File: src/rtl/frame_ram_pkg.sv
// -----------------------------------------------------------------------------
// frame_ram_pkg
// Shared definitions for the frame RAM arbiter slice.
//   FR_ADDR_W / FR_DATA_W / FR_WFIFO_DEPTH : default geometry
//   grant_t     : per-cycle RAM port owner (IDLE, READ, WRITE)
//   arb_state_t : arbiter mode (NORMAL, FLUSH)
//   lvl_width() : bit width needed to hold an occupancy of 0..depth
// -----------------------------------------------------------------------------
package frame_ram_pkg;

   localparam int FR_ADDR_W      = 16;
   localparam int FR_DATA_W      = 16;
   localparam int FR_WFIFO_DEPTH = 4;

   typedef enum logic [1:0] {
      IDLE  = 2'd0,
      READ  = 2'd1,
      WRITE = 2'd2
   } grant_t;

   typedef enum logic {
      NORMAL = 1'b0,
      FLUSH  = 1'b1
   } arb_state_t;

   // Occupancy runs 0..depth inclusive, so one bit more than the pointer.
   function automatic int lvl_width(input int depth);
      return $clog2(depth) + 1;
   endfunction

endpackage

File: src/rtl/frame_ram_arbiter_if.sv
// -----------------------------------------------------------------------------
// frame_ram_arbiter_if
// Bundles the receiver write port, display read port, flush handshake and the
// single-port RAM bus of the frame RAM arbiter.
//   slave  modport : seen by the arbiter
//   master modport : seen by the environment (receiver, display, RAM)
// -----------------------------------------------------------------------------
interface frame_ram_arbiter_if #(
   parameter int ADDR_W      = frame_ram_pkg::FR_ADDR_W,
   parameter int DATA_W      = frame_ram_pkg::FR_DATA_W,
   parameter int WFIFO_DEPTH = frame_ram_pkg::FR_WFIFO_DEPTH
);
   import frame_ram_pkg::*;

   localparam int LVL_W = lvl_width(WFIFO_DEPTH);

   // receiver side
   logic              wr_en;
   logic [ADDR_W-1:0] wr_addr;
   logic [DATA_W-1:0] wr_data;
   // display side
   logic              rd_req;
   logic [ADDR_W-1:0] rd_addr;
   logic              rd_ready;
   logic              rd_valid;
   logic [DATA_W-1:0] rd_data;
   // flush / status
   logic              flush_req;
   logic              flush_done;
   logic [LVL_W-1:0]  wfifo_level;
   // RAM port
   logic              ram_en;
   logic              ram_we;
   logic [ADDR_W-1:0] ram_addr;
   logic [DATA_W-1:0] ram_wdata;
   logic [DATA_W-1:0] ram_rdata;

   modport slave (
      input  wr_en, wr_addr, wr_data, rd_req, rd_addr, flush_req, ram_rdata,
      output rd_ready, rd_valid, rd_data, flush_done, wfifo_level,
             ram_en, ram_we, ram_addr, ram_wdata
   );

   modport master (
      output wr_en, wr_addr, wr_data, rd_req, rd_addr, flush_req, ram_rdata,
      input  rd_ready, rd_valid, rd_data, flush_done, wfifo_level,
             ram_en, ram_we, ram_addr, ram_wdata
   );

endinterface

File: src/rtl/ram_wr_fifo.sv
// -----------------------------------------------------------------------------
// ram_wr_fifo
// Synchronous write-buffer FIFO with first-word fall-through head.
//   Clk, Reset   : clock, synchronous active-high reset
//   push_i       : enqueue push_data_i
//   pop_i        : dequeue head_o (ignored when empty)
//   head_o       : oldest entry
//   full_o/empty_o/level_o : occupancy status (level 0..DEPTH)
// A push while full is accepted only together with a pop.
// -----------------------------------------------------------------------------
module ram_wr_fifo #(
   parameter int WIDTH = 32,
   parameter int DEPTH = 4
) (
   input  logic                   Clk,
   input  logic                   Reset,
   input  logic                   push_i,
   input  logic [WIDTH-1:0]       push_data_i,
   input  logic                   pop_i,
   output logic [WIDTH-1:0]       head_o,
   output logic                   full_o,
   output logic                   empty_o,
   output logic [$clog2(DEPTH):0] level_o
);
   localparam int PTR_W = $clog2(DEPTH);

   logic [WIDTH-1:0] mem_q [DEPTH];
   logic [PTR_W-1:0] wr_ptr_q, wr_ptr_d;
   logic [PTR_W-1:0] rd_ptr_q, rd_ptr_d;
   logic [PTR_W:0]   count_q, count_d;
   logic             do_push_s;
   logic             do_pop_s;

   assign full_o  = (count_q == (PTR_W+1)'(DEPTH));
   assign empty_o = (count_q == '0);
   assign level_o = count_q;
   assign head_o  = mem_q[rd_ptr_q];

   assign do_pop_s  = pop_i && !empty_o;
   assign do_push_s = push_i && (!full_o || do_pop_s);

   // Next pointers and occupancy; DEPTH is a power of two so pointers wrap.
   always_comb begin
      wr_ptr_d = wr_ptr_q;
      rd_ptr_d = rd_ptr_q;
      count_d  = count_q;
      if (do_push_s) begin
         wr_ptr_d = wr_ptr_q + PTR_W'(1);
      end else begin
         wr_ptr_d = wr_ptr_q;
      end
      if (do_pop_s) begin
         rd_ptr_d = rd_ptr_q + PTR_W'(1);
      end else begin
         rd_ptr_d = rd_ptr_q;
      end
      case ({do_push_s, do_pop_s})
         2'b10:   count_d = count_q + (PTR_W+1)'(1);
         2'b01:   count_d = count_q - (PTR_W+1)'(1);
         default: count_d = count_q;
      endcase
   end

   // Pointer and occupancy registers.
   always_ff @(posedge Clk) begin
      if (Reset) begin
         wr_ptr_q <= '0;
         rd_ptr_q <= '0;
         count_q  <= '0;
      end else begin
         wr_ptr_q <= wr_ptr_d;
         rd_ptr_q <= rd_ptr_d;
         count_q  <= count_d;
      end
   end

   // Entry storage; cleared on reset so stale pixels never reappear.
   always_ff @(posedge Clk) begin
      if (Reset) begin
         for (int i = 0; i < DEPTH; i++) begin
            mem_q[i] <= '0;
         end
      end else if (do_push_s) begin
         mem_q[wr_ptr_q] <= push_data_i;
      end
   end

endmodule

File: src/rtl/frame_ram_arbiter.sv
// -----------------------------------------------------------------------------
// frame_ram_arbiter
// Shares one single-port frame RAM between a never-stalled pixel writer
// (buffered in ram_wr_fifo) and a display reader.
//   Clk, Reset : clock, synchronous active-high reset
//   bus        : frame_ram_arbiter_if.slave
//                write port  wr_en/wr_addr/wr_data
//                read port   rd_req/rd_addr -> rd_ready, rd_valid/rd_data
//                flush       flush_req -> flush_done, wfifo_level
//                RAM         ram_en/ram_we/ram_addr/ram_wdata, ram_rdata
// Grant priority each cycle: full FIFO drain, then read, then FIFO drain.
// RAM controls are registered, so a grant shows on ram_* one cycle later and
// read data (1-cycle RAM latency) returns two cycles after acceptance.
// -----------------------------------------------------------------------------
module frame_ram_arbiter
   import frame_ram_pkg::*;
#(
   parameter int ADDR_W      = FR_ADDR_W,
   parameter int DATA_W      = FR_DATA_W,
   parameter int WFIFO_DEPTH = FR_WFIFO_DEPTH
) (
   input  logic                 Clk,
   input  logic                 Reset,
   frame_ram_arbiter_if.slave   bus
);
   localparam int ENTRY_W = ADDR_W + DATA_W;
   localparam int LVL_W   = lvl_width(WFIFO_DEPTH);

   grant_t             grant_s;
   arb_state_t         state_q, state_d;
   logic               fifo_full_s;
   logic               fifo_empty_s;
   logic               pop_s;
   logic               rd_ready_s;
   logic [ENTRY_W-1:0] head_s;
   logic [ADDR_W-1:0]  head_addr_s;
   logic [DATA_W-1:0]  head_data_s;
   logic [LVL_W-1:0]   level_s;

   logic               ram_en_q, ram_en_d;
   logic               ram_we_q, ram_we_d;
   logic [ADDR_W-1:0]  ram_addr_q, ram_addr_d;
   logic [DATA_W-1:0]  ram_wdata_q, ram_wdata_d;
   logic               rd_pend_q;
   logic               rd_valid_q;
   logic               flush_done_q, flush_done_d;

   ram_wr_fifo #(
      .WIDTH (ENTRY_W),
      .DEPTH (WFIFO_DEPTH)
   ) u_wr_fifo (
      .Clk         (Clk),
      .Reset       (Reset),
      .push_i      (bus.wr_en),
      .push_data_i ({bus.wr_addr, bus.wr_data}),
      .pop_i       (pop_s),
      .head_o      (head_s),
      .full_o      (fifo_full_s),
      .empty_o     (fifo_empty_s),
      .level_o     (level_s)
   );

   assign head_addr_s = head_s[ENTRY_W-1 -: ADDR_W];
   assign head_data_s = head_s[DATA_W-1:0];

   // Reads are refused while flushing or when the buffer must drain.
   assign rd_ready_s = (state_q == NORMAL) && !fifo_full_s;
   assign pop_s      = (grant_s == WRITE);

   // Per-cycle grant of the RAM port.
   always_comb begin
      grant_s = IDLE;
      if (fifo_full_s) begin
         grant_s = WRITE;
      end else if (bus.rd_req && rd_ready_s) begin
         grant_s = READ;
      end else if (!fifo_empty_s) begin
         grant_s = WRITE;
      end else begin
         grant_s = IDLE;
      end
   end

   // Next values of the registered RAM controls; address/data hold when idle.
   always_comb begin
      ram_en_d    = 1'b0;
      ram_we_d    = 1'b0;
      ram_addr_d  = ram_addr_q;
      ram_wdata_d = ram_wdata_q;
      case (grant_s)
         READ: begin
            ram_en_d   = 1'b1;
            ram_addr_d = bus.rd_addr;
         end
         WRITE: begin
            ram_en_d    = 1'b1;
            ram_we_d    = 1'b1;
            ram_addr_d  = head_addr_s;
            ram_wdata_d = head_data_s;
         end
         default: begin
            ram_en_d = 1'b0;
            ram_we_d = 1'b0;
         end
      endcase
   end

   // Flush FSM: a flush with nothing buffered completes without entering FLUSH.
   always_comb begin
      state_d      = state_q;
      flush_done_d = 1'b0;
      case (state_q)
         NORMAL: begin
            if (bus.flush_req) begin
               if (fifo_empty_s && !bus.wr_en) begin
                  flush_done_d = 1'b1;
               end else begin
                  state_d = FLUSH;
               end
            end else begin
               state_d = NORMAL;
            end
         end
         FLUSH: begin
            if (fifo_empty_s && !bus.wr_en) begin
               state_d      = NORMAL;
               flush_done_d = 1'b1;
            end else begin
               state_d = FLUSH;
            end
         end
         default: begin
            state_d = NORMAL;
         end
      endcase
   end

   // State, RAM control and read-return pipeline registers.
   always_ff @(posedge Clk) begin
      if (Reset) begin
         state_q      <= NORMAL;
         flush_done_q <= 1'b0;
         ram_en_q     <= 1'b0;
         ram_we_q     <= 1'b0;
         ram_addr_q   <= '0;
         ram_wdata_q  <= '0;
         rd_pend_q    <= 1'b0;
         rd_valid_q   <= 1'b0;
      end else begin
         state_q      <= state_d;
         flush_done_q <= flush_done_d;
         ram_en_q     <= ram_en_d;
         ram_we_q     <= ram_we_d;
         ram_addr_q   <= ram_addr_d;
         ram_wdata_q  <= ram_wdata_d;
         rd_pend_q    <= (grant_s == READ);
         rd_valid_q   <= rd_pend_q;
      end
   end

   assign bus.rd_ready    = rd_ready_s;
   assign bus.rd_valid    = rd_valid_q;
   // RAM output is already registered; gate it so idle cycles show zero.
   assign bus.rd_data     = rd_valid_q ? bus.ram_rdata : '0;
   assign bus.flush_done  = flush_done_q;
   assign bus.wfifo_level = level_s;
   assign bus.ram_en      = ram_en_q;
   assign bus.ram_we      = ram_we_q;
   assign bus.ram_addr    = ram_addr_q;
   assign bus.ram_wdata   = ram_wdata_q;

endmodule

File: src/flat_wrapper.sv
// flat-port wrapper written by rule: the top's interface ports become plain ports
module frame_ram_arbiter_flat import frame_ram_pkg::*;
#(
   parameter int ADDR_W      = FR_ADDR_W,
   parameter int DATA_W      = FR_DATA_W,
   parameter int WFIFO_DEPTH = FR_WFIFO_DEPTH
)
  (Clk, Reset, bus_wr_en, bus_wr_addr, bus_wr_data, bus_rd_req, bus_rd_addr, bus_flush_req, bus_ram_rdata, bus_rd_ready, bus_rd_valid, bus_rd_data, bus_flush_done, bus_wfifo_level, bus_ram_en, bus_ram_we, bus_ram_addr, bus_ram_wdata);
  frame_ram_arbiter_if #(.ADDR_W(ADDR_W), .DATA_W(DATA_W), .WFIFO_DEPTH(WFIFO_DEPTH)) bus_i ();
  input  logic Clk;
  input  logic Reset;
  input wire logic [$bits(bus_i.wr_en)-1:0] bus_wr_en;
  input wire logic [$bits(bus_i.wr_addr)-1:0] bus_wr_addr;
  input wire logic [$bits(bus_i.wr_data)-1:0] bus_wr_data;
  input wire logic [$bits(bus_i.rd_req)-1:0] bus_rd_req;
  input wire logic [$bits(bus_i.rd_addr)-1:0] bus_rd_addr;
  input wire logic [$bits(bus_i.flush_req)-1:0] bus_flush_req;
  input wire logic [$bits(bus_i.ram_rdata)-1:0] bus_ram_rdata;
  output wire logic [$bits(bus_i.rd_ready)-1:0] bus_rd_ready;
  output wire logic [$bits(bus_i.rd_valid)-1:0] bus_rd_valid;
  output wire logic [$bits(bus_i.rd_data)-1:0] bus_rd_data;
  output wire logic [$bits(bus_i.flush_done)-1:0] bus_flush_done;
  output wire logic [$bits(bus_i.wfifo_level)-1:0] bus_wfifo_level;
  output wire logic [$bits(bus_i.ram_en)-1:0] bus_ram_en;
  output wire logic [$bits(bus_i.ram_we)-1:0] bus_ram_we;
  output wire logic [$bits(bus_i.ram_addr)-1:0] bus_ram_addr;
  output wire logic [$bits(bus_i.ram_wdata)-1:0] bus_ram_wdata;
  assign bus_i.wr_en = bus_wr_en;
  assign bus_i.wr_addr = bus_wr_addr;
  assign bus_i.wr_data = bus_wr_data;
  assign bus_i.rd_req = bus_rd_req;
  assign bus_i.rd_addr = bus_rd_addr;
  assign bus_i.flush_req = bus_flush_req;
  assign bus_i.ram_rdata = bus_ram_rdata;
  assign bus_rd_ready = bus_i.rd_ready;
  assign bus_rd_valid = bus_i.rd_valid;
  assign bus_rd_data = bus_i.rd_data;
  assign bus_flush_done = bus_i.flush_done;
  assign bus_wfifo_level = bus_i.wfifo_level;
  assign bus_ram_en = bus_i.ram_en;
  assign bus_ram_we = bus_i.ram_we;
  assign bus_ram_addr = bus_i.ram_addr;
  assign bus_ram_wdata = bus_i.ram_wdata;
  frame_ram_arbiter #(.ADDR_W(ADDR_W), .DATA_W(DATA_W), .WFIFO_DEPTH(WFIFO_DEPTH)) u_core (.Clk(Clk), .Reset(Reset), .bus(bus_i));
endmodule
File: config.mk
export PLATFORM = ihp-sg13g2
export DESIGN_NAME = frame_ram_arbiter_flat
export DESIGN_NICKNAME = d
export VERILOG_FILES = /design/src/rtl/frame_ram_pkg.sv /design/src/rtl/frame_ram_arbiter_if.sv /design/src/rtl/ram_wr_fifo.sv /design/src/rtl/frame_ram_arbiter.sv /design/src/flat_wrapper.sv
export SDC_FILE = /design/constraint.sdc
export NUM_CORES = 1
export LEC_CHECK = 0
export ABC_AREA = 1
export BUFFER_PORTS_ARGS = -buffer_cell sg13g2_buf_2
export CAP_MARGIN = 25
export CORE_MARGIN = 24
export CORE_UTILIZATION = 40
export DETAILED_ROUTE_END_ITERATION = 8
export PLACE_DENSITY = 0.69
export SETUP_SLACK_MARGIN = 0.1
export SYNTH_ARGS = -nofsm -noshare
export SYNTH_HDL_FRONTEND = slang
export SYNTH_SLANG_ARGS = --single-unit
File: constraint.sdc
create_clock -name Clk -period 1.1 [get_ports Clk]
set_input_delay 0.22 -clock Clk [delete_from_list [all_inputs] [get_ports Clk]]
set_output_delay 0.22 -clock Clk [all_outputs]
set_load 0.005 [all_outputs]
File: ihp-sg13g2_excerpts/config.mk
# From ihp-sg13g2/config.mk (excerpt)
# The design's config.mk overrides what is set with ?=.
export DONT_USE_CELLS += \
sg13g2_lgcp_1 \
sg13g2_sighold \
sg13g2_slgcp_1 \
sg13g2_dfrbp_2
export IO_PLACER_V ?= Metal2
export IO_PLACER_H ?= Metal3
export CORE_MARGIN ?= 17.5
export PLACE_DENSITY ?= 0.65
export MIN_ROUTING_LAYER    ?= Metal2
export MAX_ROUTING_LAYER    ?= Metal5
File: ihp-sg13g2_excerpts/tech.lef
# From ihp-sg13g2/lef/sg13g2_tech.lef (excerpt)
LAYER Metal2
  TYPE ROUTING ;
  DIRECTION VERTICAL ;
  PITCH 0.48 ;
  WIDTH 0.20 ;
END Metal2
LAYER Metal3
  TYPE ROUTING ;
  DIRECTION HORIZONTAL ;
  PITCH 0.42 ;
  WIDTH 0.20 ;
END Metal3
LAYER Metal4
  TYPE ROUTING ;
  DIRECTION VERTICAL ;
  PITCH 0.48 ;
  WIDTH 0.20 ;
END Metal4
LAYER Metal5
  TYPE ROUTING ;
  DIRECTION HORIZONTAL ;
  PITCH 0.42 ;
  WIDTH 0.20 ;
END Metal5
# From ihp-sg13g2/lef/sg13g2_stdcell.lef (excerpt)
SITE CoreSite
  CLASS CORE ;
  SIZE 0.48 BY 3.78 ;
END CoreSite
File: ihp-sg13g2_excerpts/setRC.tcl
# From ihp-sg13g2/setRC.tcl (excerpt)
# kohm/um and pF/um, for estimates until the routed wires are extracted.
set_layer_rc -layer Metal2 -resistance 2.53519E-03 -capacitance 1.69121E-04
set_layer_rc -layer Metal3 -resistance 1.54329E-03 -capacitance 1.82832E-04
set_layer_rc -layer Metal4 -resistance 6.31424E-04 -capacitance 1.66454E-04
set_layer_rc -layer Metal5 -resistance 6.84051E-04 -capacitance 8.57431E-05
set_wire_rc -signal -resistance 2.07259E-03 -capacitance 1.73072E-04
set_wire_rc -clock -resistance 2.48603E-03 -capacitance 1.44812E-04
File: ihp-sg13g2_excerpts/cells.lib
/* An excerpt, not the whole library; the values are those that the flow read. Cells: for some kinds
   of gate, the type with the most total area after synthesis (run 1). Some cells of the worst setup
   path after layout (run 1) are included. Delay tables are given for some arcs of that path. The
   other tables are samples, cut to their first index points. Other cells, attributes and tables are
   omitted. */
/* ihp-sg13g2/lib/sg13g2_stdcell_typ_1p20V_25C.lib */
library (sg13g2_stdcell_typ_1p20V_25C) {
  delay_model : table_lookup;
  capacitive_load_unit (1,pf);
  leakage_power_unit : "1pW";
  time_unit : "1ns";
  voltage_unit : "1V";
  nom_temperature : 25;
  nom_voltage : 1.2;
  operating_conditions (sg13g2_stdcell_typ_1p20V_25C) {
    process : 1;
    temperature : 25;
    voltage : 1.2;
  }
  lu_table_template (TIMING_DELAY_7x7ds1) {
    variable_1 : input_net_transition;
    variable_2 : total_output_net_capacitance;
  }
  power_lut_template (passive_POWER_7x1ds1) {
    variable_1 : input_transition_time;
  }
  cell (sg13g2_dfrbpq_1) {
    area : 48.9888;
    cell_leakage_power : 510.516;
    pin (Q) {
      direction : "output";
      function : "IQ";
    }
    pin (CLK) {
      direction : "input";
      capacitance : 0.00276968;
      internal_power () {
        rise_power (passive_POWER_7x1ds1) {
          index_1 ("0.0186, 0.0966");
          values ( \
            "0.0110468, 0.0106605" \
          );
        }
      }
    }
    pin (D) {
      direction : "input";
      capacitance : 0.00141962;
    }
    pin (RESET_B) {
      direction : "input";
      capacitance : 0.00508666;
    }
    ff (IQ,IQN) {
      clear : "RESET_B'";
      clocked_on : "CLK";
      next_state : "D";
    }
  }
  cell (sg13g2_nand2_1) {
    area : 7.2576;
    cell_leakage_power : 81.2456;
    pin (Y) {
      direction : "output";
      function : "!(A*B)";
    }
    pin (A) {
      direction : "input";
      capacitance : 0.00288593;
    }
    pin (B) {
      direction : "input";
      capacitance : 0.00297812;
    }
  }
  cell (sg13g2_nand2_2) {
    area : 10.8864;
    pin (Y) {
      direction : "output";
      function : "!(A*B)";
      timing () {
        related_pin : "A";
        timing_sense : negative_unate;
        timing_type : combinational;
        cell_rise (TIMING_DELAY_7x7ds1) {
          index_1 ("0.0186, 0.0966, 0.174, 0.3294, 0.6408, 1.263, 2.5074");
          index_2 ("0.001, 0.0468, 0.078, 0.1296, 0.216, 0.36, 0.6");
          values ( \
            "0.0204448, 0.0866931, 0.130066, 0.201709, 0.321519, 0.521535, 0.854174", \
            "0.0389719, 0.129352, 0.17423, 0.246253, 0.366263, 0.566894, 0.898911", \
            "0.0479238, 0.162963, 0.213153, 0.287989, 0.408361, 0.608127, 0.94122", \
            "0.0586559, 0.215349, 0.278572, 0.365618, 0.493871, 0.696396, 1.0294", \
            "0.0700427, 0.290943, 0.376267, 0.490198, 0.644725, 0.866484, 1.20814", \
            "0.0791267, 0.387389, 0.510154, 0.665455, 0.870482, 1.14542, 1.53377", \
            "0.0791996, 0.503868, 0.678895, 0.90381, 1.19155, 1.56492, 2.05927" \
          );
        }
      }
    }
    pin (A) {
      direction : "input";
      capacitance : 0.00559162;
    }
    pin (B) {
      direction : "input";
      capacitance : 0.00571313;
    }
  }
  cell (sg13g2_nor2b_2) {
    area : 12.7008;
    pin (Y) {
      direction : "output";
      function : "!(A+!B_N)";
      timing () {
        related_pin : "B_N";
        timing_sense : positive_unate;
        timing_type : combinational;
        cell_rise (TIMING_DELAY_7x7ds1) {
          index_1 ("0.0186, 0.0966, 0.174, 0.3294, 0.6408, 1.263, 2.5074");
          index_2 ("0.001, 0.0468, 0.078, 0.1296, 0.216, 0.36, 0.6");
          values ( \
            "0.0785573, 0.213982, 0.30378, 0.452294, 0.700361, 1.11411, 1.80351", \
            "0.116584, 0.252127, 0.34221, 0.490906, 0.739416, 1.15316, 1.84362", \
            "0.14183, 0.278166, 0.368214, 0.51686, 0.765546, 1.17908, 1.86885", \
            "0.178896, 0.316831, 0.406917, 0.555457, 0.803968, 1.21797, 1.90772", \
            "0.230183, 0.372619, 0.462722, 0.611102, 0.859727, 1.27363, 1.96328", \
            "0.299348, 0.451771, 0.541562, 0.690273, 0.938432, 1.35275, 2.04218", \
            "0.39223, 0.563752, 0.653312, 0.801278, 1.05065, 1.46385, 2.15312" \
          );
        }
      }
    }
    pin (A) {
      direction : "input";
      capacitance : 0.00567165;
    }
    pin (B_N) {
      direction : "input";
      capacitance : 0.00268047;
    }
  }
  cell (sg13g2_o21ai_1) {
    area : 9.072;
    cell_leakage_power : 126.64;
    pin (Y) {
      direction : "output";
      function : "!((A1+A2)*B1)";
    }
    pin (A1) {
      direction : "input";
      capacitance : 0.00337155;
    }
    pin (A2) {
      direction : "input";
      capacitance : 0.0033406;
    }
    pin (B1) {
      direction : "input";
      capacitance : 0.00320963;
    }
  }
}
Word level (Yosys, flattened, before mapping)
Memories as Yosys holds them, arrays and structs flattened. A register that Yosys moved wholly into a read port is not among the register bits.
Cells that the tools add are included.
Cells by class
  add/sub/neg operators: 4
  $mul: 0
  divide/modulo/power cells: 0
  order comparisons: 0
  equality and inequality tests: 5
  shift operators: 0
  multiplexer cells: 24
  bitwise gates (word level): 1
  reduce and logical (&&, ||, !) cells: 14
Operators with widths (count)
  2-to-1 mux 32 bit: 1
  case mux 16 bit (2 select lines): 1
  OR reduction 32 bit: 1
  2-to-1 mux 16 bit: 1
  2-to-1 mux 1 bit: 12
  2-to-1 mux 2 bit: 6
  case mux 3 bit (2 select lines): 1
  logical AND 1 bit: 5
  adder 2 x 1 -> 2 bit, second input constant: 2
  equality test 2 x 1 -> 1 bit, second input constant: 2
  equality test 2 bit, second input constant: 2
  case mux 1 bit (2 select lines): 2
  nonzero test 2 bit: 2
  adder 3 x 1 -> 3 bit, second input constant: 1
  equality test 3 bit, second input constant: 1
  zero test 1 bit: 3
  zero test 3 bit: 1
  subtractor 3 x 1 -> 3 bit, second input constant: 1
  OR reduction 2 bit: 1
  logical OR 1 bit: 1
  inverter 1 bit: 1
Storage, ports and cells
  flip-flop bits (word level): 45
  bits in latches: 0
  bits in writable memories: 128
  ROM bits: 0
  input port bits: 69
  output and inout port bits: 56
  logic and storage cells: 60
  memories kept: 1
Memories
  u_core.u_wr_fifo.mem_q: depth 4, bits a word 32, rd ports 1, clocked after Yosys merged registers in 1, write ports 4, line ram_wr_fifo.sv:27  | logic [WIDTH-1:0] mem_q [DEPTH];

Longest topological paths before layout
Gate-level depths: netlist (run 1).
  depth after elaboration: 15
  depth in mapped cells: 10
  mapped depth without buffers: 9

By module
From an unflattened synthesis (run 1), not the netlist that was laid out.
Unflattened totals
  cells, all modules: 1073
  area total of the unflattened synthesis: 15882.0 um2
Modules (own cells, without submodules)
  ram_wr_fifo: times used 1, cells an instance 829, area an instance 12322.2 um2, sequential area each 6711.5 um2
  frame_ram_arbiter: times used 1, cells an instance 244, area an instance 3559.9 um2, sequential area each 1861.6 um2

Worst setup path before layout (run 1)
OpenSTA, ideal clock, no wires.
  path type: reg2reg
  start: reg u_core.u_wr_fifo.count_q[0] (netlist: u_core.u_wr_fifo.level_o[0])
  end: reg u_core.ram_addr_q[0] (netlist: u_core.bus.ram_addr[0])
  library setup time: 0.127 ns
  data arrival time: 0.903 ns
  required time: 0.973 ns
  slack: 0.071 ns
  cell stages (with the launch flop): 10
  path buffers: 2
  period minus slack after synthesis: 1.029 ns
  cells stage by stage: dfrbpq_1 nor2_2 nand2_2 nand3_1 nand2_1 buf_8 inv_2 buf_8 and2_1 o21ai_1
On the way
  cells in the longest elaborated chain, start to end: 8
  elaborated cells on any way between the ends: 12
  classes of those cells: eq/ne: 3; mux: 4; reduce/logical: 5
Ends and longest elaborated chain
  start: declaration: line ram_wr_fifo.sv:30  | logic [PTR_W:0] count_q, count_d;
  start signal: assignment: line ram_wr_fifo.sv:73  | count_q <= count_d;
  equality test 3 bit: line ram_wr_fifo.sv:34  | assign full_o = (count_q == (PTR_W+1)'(DEPTH));
  zero test 1 bit: line frame_ram_arbiter.sv:67  | assign rd_ready_s = (state_q == NORMAL) && !fifo_full_s;
  logical AND 1 bit: line frame_ram_arbiter.sv:67
  logical AND 1 bit: line frame_ram_arbiter.sv:75  | end else if (bus.rd_req && rd_ready_s) begin
  2-to-1 mux 2 bit: line frame_ram_arbiter.sv:75
  2-to-1 mux 2 bit (*): line frame_ram_arbiter.sv:73  | if (fifo_full_s) begin
  equality test 2 bit or equality test 2 x 1 -> 1 bit (tied branches): line frame_ram_arbiter.sv:90  | case (grant_s)
  case mux 16 bit (2 select lines) or nonzero test 2 bit (tied branches)
  end signal: assignment: line frame_ram_arbiter.sv:154  | ram_addr_q <= ram_addr_d;
  end: declaration: line frame_ram_arbiter.sv:42  | logic [ADDR_W-1:0] ram_addr_q, ram_addr_d;
Every way passes the cells marked *; elsewhere a longest branch is shown, timed or not.
A chain may end at the register's enable or synchronous reset.

Worst setup path in the final report (run 1)
  start: reg u_core.u_wr_fifo.count_q[1] (netlist: u_core.u_wr_fifo.level_o[1])
  end: reg u_core.u_wr_fifo.count_q[2] (netlist: u_core.u_wr_fifo.level_o[2])
On the way
  cells in the longest elaborated chain, start to end: 12
  elaborated cells on any way between the ends: 19
  classes of those cells: add/sub: 2; eq/ne: 4; mux: 4; reduce/logical: 9
Ends and longest elaborated chain
  equality test 3 bit: line ram_wr_fifo.sv:34
  zero test 1 bit: line ram_wr_fifo.sv:40, frame_ram_arbiter.sv:67
  logical AND 1 bit: line frame_ram_arbiter.sv:67
  logical AND 1 bit: line frame_ram_arbiter.sv:75
  2-to-1 mux 2 bit: line frame_ram_arbiter.sv:75
  2-to-1 mux 2 bit: line frame_ram_arbiter.sv:73
  equality test 2 bit: line frame_ram_arbiter.sv:68  | assign pop_s = (grant_s == WRITE);
  logical AND 1 bit: line ram_wr_fifo.sv:39  | assign do_pop_s = pop_i && !empty_o;
  logical OR 1 bit: line ram_wr_fifo.sv:40  | assign do_push_s = push_i && (!full_o || do_pop_s);
  logical AND 1 bit: line ram_wr_fifo.sv:40
  equality test 2 x 1 -> 1 bit or equality test 2 bit (tied branches): line ram_wr_fifo.sv:57  | case ({do_push_s, do_pop_s})
  case mux 3 bit (2 select lines) or nonzero test 2 bit (tied branches)
Several ways; a longest one is shown, not always the timed one.

The excerpt's cells in the synthesized netlist (run 1)
Instances and area
  dfrbpq_1: count 175, total area 8573.0 um2
  o21ai_1: count 179, total area 1623.9 um2
  nand2_1: count 161, total area 1168.5 um2
  nand2_2: count 9, total area 98.0 um2
  nor2b_2: count 2, total area 25.4 um2
  types not in the excerpt (24): count 394, total area 3666.2 um2
  total: count 920, total area 15155.0 um2

Worst setup path after layout (run 1), arc by arc
Loads are pin plus wire capacitance. Wire resistance can move a delay away from a plain table lookup.
Start of the path
  path type: reg2reg
  launch clock arrival: 0.3685 ns
Arc by arc
  dfrbpq_2: timing arc CLK -> Q, edge in and out rise -> fall, wire delay to the input 0.0000 ns, input transition 0.0278 ns, load 0.0100 pF, arc delay 0.1835 ns, output arrival 0.5520 ns
  nor2_2: timing arc A -> Y, edge in and out fall -> rise, wire delay to the input 0.0001 ns, input transition 0.0291 ns, load 0.0154 pF, arc delay 0.0862 ns, output arrival 0.6383 ns
  nand2_2: timing arc A -> Y, edge in and out rise -> fall, wire delay to the input 0.0001 ns, input transition 0.0799 ns, load 0.0032 pF, arc delay 0.0499 ns, output arrival 0.6883 ns
  nand3_1: timing arc A -> Y, edge in and out fall -> rise, wire delay to the input 0.0000 ns, input transition 0.0339 ns, load 0.0192 pF, arc delay 0.0851 ns, output arrival 0.7734 ns
  buf_2: timing arc A -> X, edge in and out rise -> rise, wire delay to the input 0.0002 ns, input transition 0.0943 ns, load 0.0153 pF, arc delay 0.1146 ns, output arrival 0.8882 ns
  buf_8: timing arc A -> X, edge in and out rise -> rise, wire delay to the input 0.0001 ns, input transition 0.0438 ns, load 0.0169 pF, arc delay 0.0743 ns, output arrival 0.9626 ns
  nand3_1: timing arc A -> Y, edge in and out rise -> fall, wire delay to the input 0.0002 ns, input transition 0.0229 ns, load 0.0174 pF, arc delay 0.1459 ns, output arrival 1.1086 ns
  nand2_2: timing arc A -> Y, edge in and out fall -> rise, wire delay to the input 0.0001 ns, input transition 0.1624 ns, load 0.0114 pF, arc delay 0.0720 ns, output arrival 1.1806 ns
  nand2_2: timing arc A -> Y, edge in and out rise -> fall, wire delay to the input 0.0001 ns, input transition 0.0566 ns, load 0.0061 pF, arc delay 0.0503 ns, output arrival 1.2310 ns
  nand2_2: timing arc A -> Y, edge in and out fall -> rise, wire delay to the input 0.0000 ns, input transition 0.0367 ns, load 0.0038 pF, arc delay 0.0292 ns, output arrival 1.2603 ns
  nor2b_2: timing arc B_N -> Y, edge in and out rise -> rise, wire delay to the input 0.0000 ns, input transition 0.0276 ns, load 0.0032 pF, arc delay 0.0895 ns, output arrival 1.3498 ns
At the end point
  data arrival time: 1.3498 ns
  required time: 1.3515 ns
  slack: 0.0017 ns

==> results of run 1 <==
## critical path: stages, from the launching register on
cell             delay, ns
sg13g2_dfrbpq_2       0.18
sg13g2_nor2_2         0.09
sg13g2_nand2_2        0.05
sg13g2_nand3_1        0.09
sg13g2_buf_2          0.11
sg13g2_buf_8          0.07
sg13g2_nand3_1        0.15
sg13g2_nand2_2        0.07
sg13g2_nand2_2        0.05
sg13g2_nand2_2        0.03
sg13g2_nor2b_2        0.09
## kinds of logic (layout without fill, tap and decap cells)
logic type | after synthesis | count (layout) | synth area share [%]
mux | 32 | 32 | 3.83
xor+xnor | 1 | 1 | 0.0958
buf+inv | 170 | 446 | 8.64
compound gates | 284 | 284 | 17.6
simple gates | 257 | 257 | 13.2
other cells | 1 | 175 | 0.0479
flops | 175 | 175 | 56.6
## layer usage
layer,global-route usage (%),up-vias,share of wire [%]
Metal1,-,3859,-
Metal2,17.4,3111,51
Metal3,12.9,105,47
Metal4,0.119,4,2.2
Metal5,0,-,0.033
## registers in the layout (all words and copies together) (netlist names), named ones only
name and cells:
u_core.bus.flush_done 1, u_core.bus.ram_addr 16, u_core.bus.ram_en 1, u_core.bus.ram_wdata 16
u_core.bus.ram_we 1, u_core.bus.rd_valid 1, u_core.rd_pend_q 1, u_core.state_q 1
u_core.u_wr_fifo.level_o 3, u_core.u_wr_fifo.mem_q 128, u_core.u_wr_fifo.rd_ptr_q 2, u_core.u_wr_fifo.wr_ptr_q 2
## area by class of cell
type                            instances  area (µm²)
Clock buffer                           49        1500
Clock inverter                         15        81.6
Fill cell                            1973       15600
Inverter                              109         653
Multi-Input combinational cell        574        5500
Sequential cell                       175        8590
Tie cell                              175        1270
Timing Repair Buffer                  273        3510
## what timing repair did
action / 4_1_cts / 5_1_grt
setup endpoints to repair: 69 / 102
pin swaps: 16 / 34
setup buffers: 15 / 12
gates resized for setup: 72 / 84
## final timing paths
path	start	end	slack (ns)	cells past startpoint
worst max register to register	u_core.u_wr_fifo.level_o[1]$_SDFFE_PP0P_	u_core.u_wr_fifo.level_o[2]$_SDFFE_PP0P_	0.002	10
worst min register to register	u_core.rd_pend_q$_SDFF_PP0_	u_core.bus.rd_valid$_SDFF_PP0_	0.27	1
worst max-delay path	u_core.u_wr_fifo.level_o[1]$_SDFFE_PP0P_	u_core.u_wr_fifo.level_o[2]$_SDFFE_PP0P_	0.002	10
worst min-delay path	bus_rd_addr[12]	u_core.bus.ram_addr[12]$_SDFFE_PP0P_	0.04	3
## metrics by stage
stage / cells / hold WS [ns] / worst slack [ns] / total power (W)
2_1_floorplan: 1094 / 0.246 / 0.116 / 0.0127
3_3_place_gp: 1278 / 0.250 / -0.0341 / 0.0145
3_5_place_dp: 1279 / 0.259 / -0.0708 / 0.0146
4_1_cts: 1358 / 0.0119 / -0.0220 / 0.0216
5_1_grt: 1370 / 0.00276 / -0.0633 / 0.0230
6_report: 1370 / 0.0386 / 0.00169 / 0.0221
## power by group
group / switching [W] / internal (W) / total, W
Combinational: 0.00272 / 0.00278 / 0.00550
Clock: 0.00207 / 0.00435 / 0.00642
Sequential: 0.000340 / 0.00980 / 0.0101
Total: 0.00513 / 0.0169 / 0.0221
## Yosys cell counts
cell,instances
sg13g2_nand3b_1,1
sg13g2_and2_1,4
sg13g2_buf_2,18
sg13g2_dfrbpq_1,175
sg13g2_inv_2,4
sg13g2_nor2b_1,4
sg13g2_inv_1,104
sg13g2_mux2_1,32
sg13g2_o21ai_1,179
sg13g2_a21o_1,13
sg13g2_a21oi_2,2
sg13g2_nor3_1,8
sg13g2_nor2b_2,2
sg13g2_inv_4,1
sg13g2_nor4_1,2
sg13g2_nand3_1,4
sg13g2_buf_8,6
sg13g2_nor3_2,1
sg13g2_xnor2_1,1
sg13g2_nand2_1,161
sg13g2_buf_4,18
sg13g2_nor2_1,44
sg13g2_nand2b_1,14
sg13g2_buf_1,19
sg13g2_tiehi,1
sg13g2_nand2_2,9
sg13g2_nor2_2,3
sg13g2_a21oi_1,72
sg13g2_a22oi_1,18
==> flow_summary_export.csv, run 1 <==
group,metric,value,unit
finish,layout.cells.most_common,"sg13g2_o21ai_1",
die,start_util,41.2,%
finish,diodes,0,
power_and_ir_drop,static-leakage-power,1130,nW
place,dp.final_hpwl,25600,µm
synthesis,mappedNetlistArea,15200,µm²
global_routing,grt_start_max_net_pins,17,
synthesis,seq_area_frac_synth,56.6,%
timing,clock_skew,0.00493,ns
global_routing,first_global_vias,7551,
synthesis,post_synth.cell_area_avg,16.5,µm²
die,placementRows,50,
clock_tree,cts.clk_slew.worst_paths,0.03,ns
die,tapCellCount,0,
drt,dr.pass1.iters,5,
drt,detail_route.vias_per_cell,5.17,
die,dieArea,58900,µm²
drt,metal4RoutedLength,744,µm
synthesis,netlist.top_cell.by_area,"sg13g2_dfrbpq_1",
timing,slew-limit-headroom,91.2,%
status,failing_checks,"fanout limit",
drt,post_drt_wl_per_cell,24.5,µm
worst_setup_path,worst_endpoint_required_time,1.35,ns
worst_setup_path,worst_setup_path_start_kind,"flop",
synthesis,syn_inst,920,
synthesis,netlist.area_leader.share,56.6,%
global_routing,grt_pass1_wl,51000,µm
finish,final_std_cell_area_no_fill,21100,µm²
finish,final_core_utilization,57.5,%
synthesis,synthesis.yosys.warnings,1,
clock_tree,cts_tree,"built",
timing,final-hold-violation-count,0,
clock_tree,hold_bufs_inserted_after_cts,0,
timing,worst-slew-pin-transition,0.221,ns
synthesis,netlist-cell-type-count,29,
power_and_ir_drop,power.density_cell_area,1050,nW/µm²
clock_tree,cts_max_level,5,
drt,route.final.wire_length,33600,µm
die,die_width,243,µm
run,max-cap-violations,0,
place,gp_congestion,0.608,
die,i_o_pin_total,125,
drt,route.vias.total,7079,
global_routing,antenna_violations_before_repair,0,
status,status,"finished, violations left",
timing,post-route-period-util,99.8,%
clock_tree,cts_buffer_depth,3,
drt,drt_drc_violations_left,0,
hold_path,holdCritPathClass,"in2reg",
drt,dr_wl_metal3,15700,µm
die,dieHeight,243,µm
clock_tree,insertion_delay,0.37,ns
drt,routedLengthmetal2,17100,µm
place,placed_area,18400,µm²
synthesis,synth.area.top_cells,"sg13g2_dfrbpq_1 57%, sg13g2_o21ai_1 11%, sg13g2_nand2_1 7.7%, sg13g2_a21oi_1 4.3%, sg13g2_mux2_1 3.8%",
timing,totalNegativeSetupSlack,0,ns
worst_setup_path,timing.critical_path.to_type,"flop",
global_routing,grt_overflow_total,0,
clock_tree,cts.sink_count,175,
finish,area_growth,39.3,%
power_and_ir_drop,power.ir.vdd_worst,19900,µV
worst_setup_path,criticalPathCategory,"reg2reg",
timing,maxClockFrequency,910,MHz
place,port_buffers,124,
die,coreArea,36700,µm²
finish,finish.net_count,1426,
timing,finalCriticalPeriod,1.10,ns
clock_tree,numCtsBuffers,49,
clock_tree,ctsRootBufferMaster,"sg13g2_buf_8",
timing,maxSlewViolCount,0,
synthesis,yosys_register_bits,175,
timing,grt_setup_unrepaired,"yes",
worst_setup_path,critical_path.max_fanout,4,
drt,drt_iter0_markers,278,
finish,ratio_of_cells_with_drive_above_1_in_the_final_layout,27.1,%
worst_setup_path,critPathArrivalTime,1.35,ns
timing,report.final.setup_viol,0,
finish,final_cell_mix,"179 x sg13g2_o21ai_1, 175 x sg13g2_tiehi, 167 x sg13g2_dfrbpq_1",
timing,fanout_violations,1,
drt,drtAntennaViolNets,0,
global_routing,globalRouteTotalUtil,7.50,%
(Power assumes the default switching activity.)
==> run 2: changes to the inputs <==
PLACE_DENSITY = 0.72   (was 0.69)
REMOVE_ABC_BUFFERS = 1   (was unset)
clock period = 1 ns   (was 1.1 ns; I/O delays follow)
==> flow_summary_export.csv, run 2 (same netlist as run 1, synthesis figures left out) <==
group,metric,value,unit
worst_setup_path,r2r_setup_slack,-0.26,ns
finish,ratio_of_cells_with_drive_above_1_in_the_final_layout,35.8,%
place,gp_congestion,0.602,
drt,drtAntennaViolNets,0,
hold_path,holdPathStages,3,
power_and_ir_drop,power.ir.vdd_worst,20200,µV
timing,post-route-period-util,126,%
worst_setup_path,timing.critical_path.to_type,"flop",
clock_tree,cts.clk_slew.worst_paths,0.03,ns
finish,multiInputGateArea,5880,µm²
worst_setup_path,cp_cell_sequence,"nor2_2, buf_2, nand2_2, nand3_1, buf_1, buf_1, buf_1, buf_1, buf_1, buf_2, inv_4, a22oi_1, a21oi_2",
worst_setup_path,worst_setup_path_start_kind,"flop",
worst_setup_path,reg_to_reg_startpoint,"u_core.u_wr_fifo.level_o[0]$_SDFFE_PP0P_",
die,dieArea,58900,µm²
place,dp.final_hpwl,26400,µm
drt,drt_iter0_markers,470,
finish,most_flops_register,"u_core.u_wr_fifo.mem_q",
finish,area_growth,51.7,%
drt,route.final.wire_length,38800,µm
clock_tree,numCtsBuffers,49,
hold_path,holdCritPathClass,"in2reg",
finish,finish.net_count,1473,
worst_setup_path,critPathArrivalTime,1.50,ns
timing,finalCriticalPeriod,1.26,ns
clock_tree,insertion_delay,0.38,ns
global_routing,globalRouteTotalUtil,7.87,%
place,placed_area,18700,µm²
timing,report.final.setup_viol,75,
power_and_ir_drop,power.density_cell_area,1100,nW/µm²
global_routing,antenna_violations_before_repair,0,
finish,layout.area.seq,8600,µm²
finish,diodes,0,
worst_setup_path,cp_slowest_cell,"sg13g2_dfrbpq_2",
hold_path,hold_end,"u_core.u_wr_fifo.mem_q[0][18]$_SDFFCE_PN0P_",
global_routing,first_global_vias,7530,
die,start_util,41.2,%
clock_tree,cts.sink_count,175,
place,placement.setup.worst_slack,-0.121,ns
worst_setup_path,critPathMaxStageDelay,0.19,ns
timing,clock_skew,0.0192,ns
finish,layout.cells.non_filler,1417,
finish,final_cell_mix,"179 x sg13g2_o21ai_1, 175 x sg13g2_tiehi, 160 x sg13g2_dfrbpq_1",
worst_setup_path,critical_path.max_fanout,3,
global_routing,grt_pass1_wl,53100,µm
die,dieHeight,243,µm
worst_setup_path,criticalPathCategory,"reg2reg",
timing,final.setup.worst_slack,-0.262,ns
status,status,"finished, violations left",
die,coreArea,36700,µm²
power_and_ir_drop,static-leakage-power,1080,nW
worst_setup_path,worst_r2r_path_depth,13,
drt,detail_route.vias_per_cell,5.52,
worst_setup_path,path_common_cell,"sg13g2_buf_1",
timing,worst-slew-pin-transition,0.225,ns
finish,final_std_cell_area_no_fill,23000,µm²
finish,layout.filler_cells,1728,
timing,maxClockFrequency,792,MHz
die,placementRows,50,
timing,slew-limit-headroom,91.0,%
die,tapCellCount,0,
clock_tree,cts_tree,"built",
finish,layout.cells.most_common,"sg13g2_o21ai_1",
global_routing,grt_overflow_total,0,
timing,grt_setup_unrepaired,"yes",
drt,drt_drc_violations_left,0,
finish,largest_reg_flops,128,
hold_path,min-delay-start,"bus_wr_addr[2]",
die,die_width,243,µm
place,port_buffers,124,
status,failing_checks,"fanout limit, setup timing",
timing,maxSlewViolCount,0,
clock_tree,cts_buffer_depth,3,
clock_tree,cts_max_level,5,
global_routing,grt_start_max_net_pins,17,
drt,dr.pass1.iters,5,
timing,fanout_violations,1,
clock_tree,ctsRootBufferMaster,"sg13g2_buf_8",
drt,route.vias.total,7819,
timing,final-hold-violation-count,0,
worst_setup_path,rr_endpoint,"u_core.bus.ram_addr[6]$_SDFFE_PP0P_",
die,i_o_pin_total,125,
drt,post_drt_wl_per_cell,27.4,µm
place,place.detailed.instances,1296,
run,max-cap-violations,0,
worst_setup_path,worst_endpoint_required_time,1.24,ns
[run 2: worst max path at each step]
stage	start	endpoint	slack [ns]	cells after the start
detailed placement	Reset	u_core.u_wr_fifo.mem_q[0][10]$_SDFFCE_PN0P_	-0.12	7
global route	u_core.u_wr_fifo.level_o[0]$_SDFFE_PP0P_	u_core.bus.ram_addr[6]$_SDFFE_PP0P_	-0.33	13
global placement	flop	u_core.bus.ram_addr[9]$_SDFFE_PP0P_	-0.10	6
CTS	u_core.u_wr_fifo.level_o[1]$_SDFFE_PP0P_	bus_rd_ready	-0.14	5
finish	u_core.u_wr_fifo.level_o[0]$_SDFFE_PP0P_	u_core.bus.ram_addr[6]$_SDFFE_PP0P_	-0.26	13
floorplan	u_core.u_wr_fifo.wr_ptr_q[1]$_SDFFE_PP0P_	u_core.u_wr_fifo.mem_q[3][0]$_DFFE_PP_	-1.15	3
[run 2: power by group]
part | internal [W] | switching, W
logic | 0.00365 | 0.00332
clock network | 0.00479 | 0.00235
registers | 0.0108 | 0.000381
[run 2: critical path, delay by kind of cell, from the launching register on]
family	cells	cell delay [ns]
AND/OR/NAND/NOR	3	0.20
flip-flops	1	0.19
AO/OA/AOI/OAI	2	0.20
buffers and inverters	8	0.54
[run 2: layout make-up]
class,instances,share of cell area (%)
clock buffers,49,6.54
inverters,109,2.81
repair buffers,320,21.8
multi-input cells,574,25.6
tie cells,175,5.53
flip-flops and latches,175,37.4
clock inverters,15,0.355
[run 2: metal layers]
layer | GRT usage [%] | up-vias | wire length [µm] | part of all wire, %
Metal1 | - | 3960 | - | -
Metal2 | 20.0 | 3602 | 21100 | 54
Metal3 | 12.3 | 253 | 15800 | 41
Metal4 | 0 | 4 | 1840 | 4.7
Metal5 | 0 | - | 40 | 0.10
[run 2: stage by stage]
stage          hold slack, ns  utilization (%)  power (W)  TNS (ns)
2_1_floorplan           0.243                -     0.0134    -90.15
3_3_place_gp            0.250             50.9     0.0164     -8.85
3_5_place_dp            0.252             50.9     0.0165    -11.60
4_1_cts                0.0138             58.3     0.0244     -4.80
5_1_grt               -0.0132             62.6     0.0263    -11.20
6_report               0.0324             62.6     0.0253     -7.03
[run 2: what timing repair did]
item                                   CTS  global route
setup endpoints to repair              167           199
endpoints found under the hold margin    2             0
setup buffers                           29            26
hold buffers                             2             0
pin swaps                               13            27
gates resized for setup                132           188
==> run 3: changes to the inputs <==
--- a/config.mk
+++ b/config.mk
@@ -6,5 +6,5 @@
 export NUM_CORES = 1
 export LEC_CHECK = 0
-export ABC_AREA = 1
+export ABC_AREA = 0
 export BUFFER_PORTS_ARGS = -buffer_cell sg13g2_buf_2
 export CAP_MARGIN = 25
==> constraint.sdc (replaced) <==
create_clock -name Clk -period 1 [get_ports Clk]
set_input_delay 0.2 -clock Clk [delete_from_list [all_inputs] [get_ports Clk]]
set_output_delay 0.2 -clock Clk [all_outputs]
set_load 0.01 [all_outputs]
==> flow_summary_export.csv, run 3 <==
group,metric,value,unit
finish,finish.net_count,1347,
global_routing,grt_pass1_wl,50100,µm
worst_setup_path,timing.critical_path.to_type,"flop",
synthesis,synth_top_flop_cell,"sg13g2_dfrbpq_1",
clock_tree,cts_max_level,5,
die,dieHeight,242,µm
timing,slew-limit-headroom,89.1,%
finish,final_cell_mix,"175 x sg13g2_tiehi, 149 x sg13g2_dfrbpq_1, 132 x sg13g2_buf_2",
worst_setup_path,cp_num_buf_inv,8,
place,gp_congestion,0.594,
status,failing_checks,"fanout limit, setup timing",
timing,maxSlewViolCount,0,
global_routing,antenna_violations_before_repair,0,
clock_tree,cts_tree,"built",
timing,post-route-period-util,114,%
synthesis,post_synth.cell_area_avg,19.3,µm²
worst_setup_path,criticalPathCategory,"reg2reg",
finish,layout.cells.most_common,"sg13g2_tiehi",
die,placementRows,50,
finish,largest_reg_flops,128,
place,dp.final_hpwl,23500,µm
run,max-cap-violations,0,
finish,layout.filler_cells,1648,
timing,finalCriticalPeriod,1.14,ns
place,place.detailed.instances,1148,
synthesis,synth.area.top_cells,"sg13g2_dfrbpq_1 57%, sg13g2_mux4_1 8.1%, sg13g2_nand2_1 6.4%, sg13g2_o21ai_1 5.0%, sg13g2_a22oi_1 4.7%",
power_and_ir_drop,static-leakage-power,1080,nW
worst_setup_path,critical_path.top_delay_family,"buffers and inverters",
worst_setup_path,critPathArrivalTime,1.38,ns
global_routing,first_global_vias,7206,
clock_tree,numCtsBuffers,49,
timing,fanout_violations,1,
power_and_ir_drop,power.density_cell_area,950,nW/µm²
synthesis,yosys_register_bits,175,
worst_setup_path,worst_endpoint_required_time,1.24,ns
synthesis,syn_inst,780,
timing,clock_skew,0.00574,ns
finish,diodes,0,
finish,area_growth,55.5,%
clock_tree,ctsRootBufferMaster,"sg13g2_buf_8",
status,status,"finished, violations left",
power_and_ir_drop,power.ir.vdd_worst,13800,µV
drt,route.final.wire_length,34500,µm
die,dieArea,58600,µm²
drt,drtAntennaViolNets,0,
die,start_util,41.1,%
synthesis,most_numerous_cell_in_the_yosys_netlist,"sg13g2_dfrbpq_1",
clock_tree,cts.clk_slew.worst_paths,0.03,ns
hold_path,holdCritPathClass,"in2reg",
power_and_ir_drop,pwr_total,0.0222,W
die,i_o_pin_total,125,
synthesis,synthesis.yosys.warnings,1,
global_routing,grt_start_max_net_pins,17,
place,port_buffers,124,
clock_tree,cts_buffer_depth,3,
synthesis,netlist-cell-type-count,30,
worst_setup_path,path_common_cell,"sg13g2_buf_1",
synthesis,mappedNetlistArea,15100,µm²
synthesis,seq_area_frac_synth,57.0,%
finish,multiInputGateArea,5540,µm²
worst_setup_path,cp_cell_sequence,"buf_8, nor2_2, buf_1, buf_1, buf_1, buf_1, buf_1, buf_1, buf_2, a22oi_1, a21oi_1",
finish,layout.area.seq,8620,µm²
clock_tree,cts.sink_count,175,
drt,drt_iter0_markers,342,
finish,ratio_of_cells_with_drive_above_1_in_the_final_layout,35.8,%
drt,detail_route.vias_per_cell,5.43,
clock_tree,insertion_delay,0.37,ns
drt,route.vias.total,7013,
drt,post_drt_wl_per_cell,26.7,µm
timing,final-hold-violation-count,0,
timing,fin_worst_hold_slack,0.0182,ns
drt,drt_drc_violations_left,0,
timing,worst-slew-pin-transition,0.273,ns
timing,maxClockFrequency,876,MHz
timing,report.final.setup_viol,58,
synthesis,netlist.top_cell.by_area,"sg13g2_dfrbpq_1",
timing,final.setup.worst_slack,-0.142,ns
synthesis,netlist_top_cells_count,"175 x sg13g2_dfrbpq_1, 132 x sg13g2_nand2_1, 83 x sg13g2_inv_1, 83 x sg13g2_o21ai_1, 65 x sg13g2_a22oi_1",
global_routing,globalRouteTotalUtil,7.42,%
worst_setup_path,worst_setup_path_start_kind,"flop",
global_routing,grt_overflow_total,0,
worst_setup_path,critPathMaxStageDelay,0.19,ns
die,die_width,242,µm
die,tapCellCount,0,
drt,dr.pass1.iters,4,
finish,layout.cells.non_filler,1291,
finish,most_flops_register,"u_core.u_wr_fifo.mem_q",
finish,final_core_utilization,63.9,%
die,coreArea,36700,µm²
worst_setup_path,critical_path.max_fanout,2,
worst_setup_path,cp_slowest_cell,"sg13g2_dfrbpq_2",
timing,grt_setup_unrepaired,"yes",
synthesis,netlist.area_leader.share,57.0,%
==> run 3: metal layers <==
metal	wire (µm)	part of all wire [%]	global-route usage, %
Metal2	18900	55	18.7
Metal3	14600	43	11.7
Metal4	944	2.7	0
Metal5	12	0.035	0
==> run 3: cells by family after synthesis <==
family	synth area share, %
compound gates	13.9
buf+inv	9.09
mux	8.34
simple gates	11.2
xor+xnor	0.482
flops	57.0
other cells	0.0482
==> run 3: report_power, final <==
part	switching, W	internal (W)
Combinational	0.00172	0.00307
Sequential	0.000199	0.0101
Clock	0.00233	0.00479
==> run 3: worst paths after layout <==
check	start	endpoint	slack (ns)	cells after the start
hold reg to reg	u_core.rd_pend_q$_SDFF_PP0_	u_core.bus.rd_valid$_SDFF_PP0_	0.28	1
setup / recovery	u_core.u_wr_fifo.level_o[0]$_SDFFE_PP0P_	u_core.u_wr_fifo.level_o[1]$_SDFFE_PP0P_	-0.14	11
setup reg to reg	u_core.u_wr_fifo.level_o[0]$_SDFFE_PP0P_	u_core.u_wr_fifo.level_o[1]$_SDFFE_PP0P_	-0.14	11
hold / removal	bus_wr_addr[6]	u_core.u_wr_fifo.mem_q[0][22]$_SDFFCE_PN0P_	0.02	3
==> run 3: area by class of cell <==
class,count,area share (%)
clock buffers,49,6.43
clock inverters,15,0.349
inverters,83,1.93
multi-input cells,454,23.7
flip-flops and latches,175,36.8
tie cells,175,5.43
repair buffers,340,25.4
==> run 3: timing repair <==
item	4_1_cts	5_1_grt
setup buffers	40	18
endpoints found under the setup margin	174	205
hold buffers	20	1
hold endpoints to repair	23	1
gates cloned	0	0
gates resized for setup	174	138
pin swaps	57	51
==> run 3: metrics by stage <==
| step | instance area [µm²] | TNS, ns | worst slack, ns |
|---|---|---|---|
| after floorplan | 15400 | -169.26 | -1.66 |
| after global placement | 18400 | -2.31 | -0.0651 |
| after detailed placement | 18400 | -4.11 | -0.120 |
| after CTS | 22100 | -1.26 | -0.0784 |
| after global routing | 23400 | -7.12 | -0.209 |
| final | 23400 | -3.33 | -0.142 |
==> run 3: worst reg2reg max path, stage by stage, from the launching register on <==
cell             delay, ns
sg13g2_dfrbpq_2       0.19
sg13g2_buf_8          0.08
sg13g2_nor2_2         0.08
sg13g2_buf_1          0.08
sg13g2_buf_1          0.07
sg13g2_buf_1          0.08
sg13g2_buf_1          0.07
sg13g2_buf_1          0.07
sg13g2_buf_1          0.08
sg13g2_buf_2          0.08
sg13g2_a22oi_1        0.07
sg13g2_a21oi_1        0.09
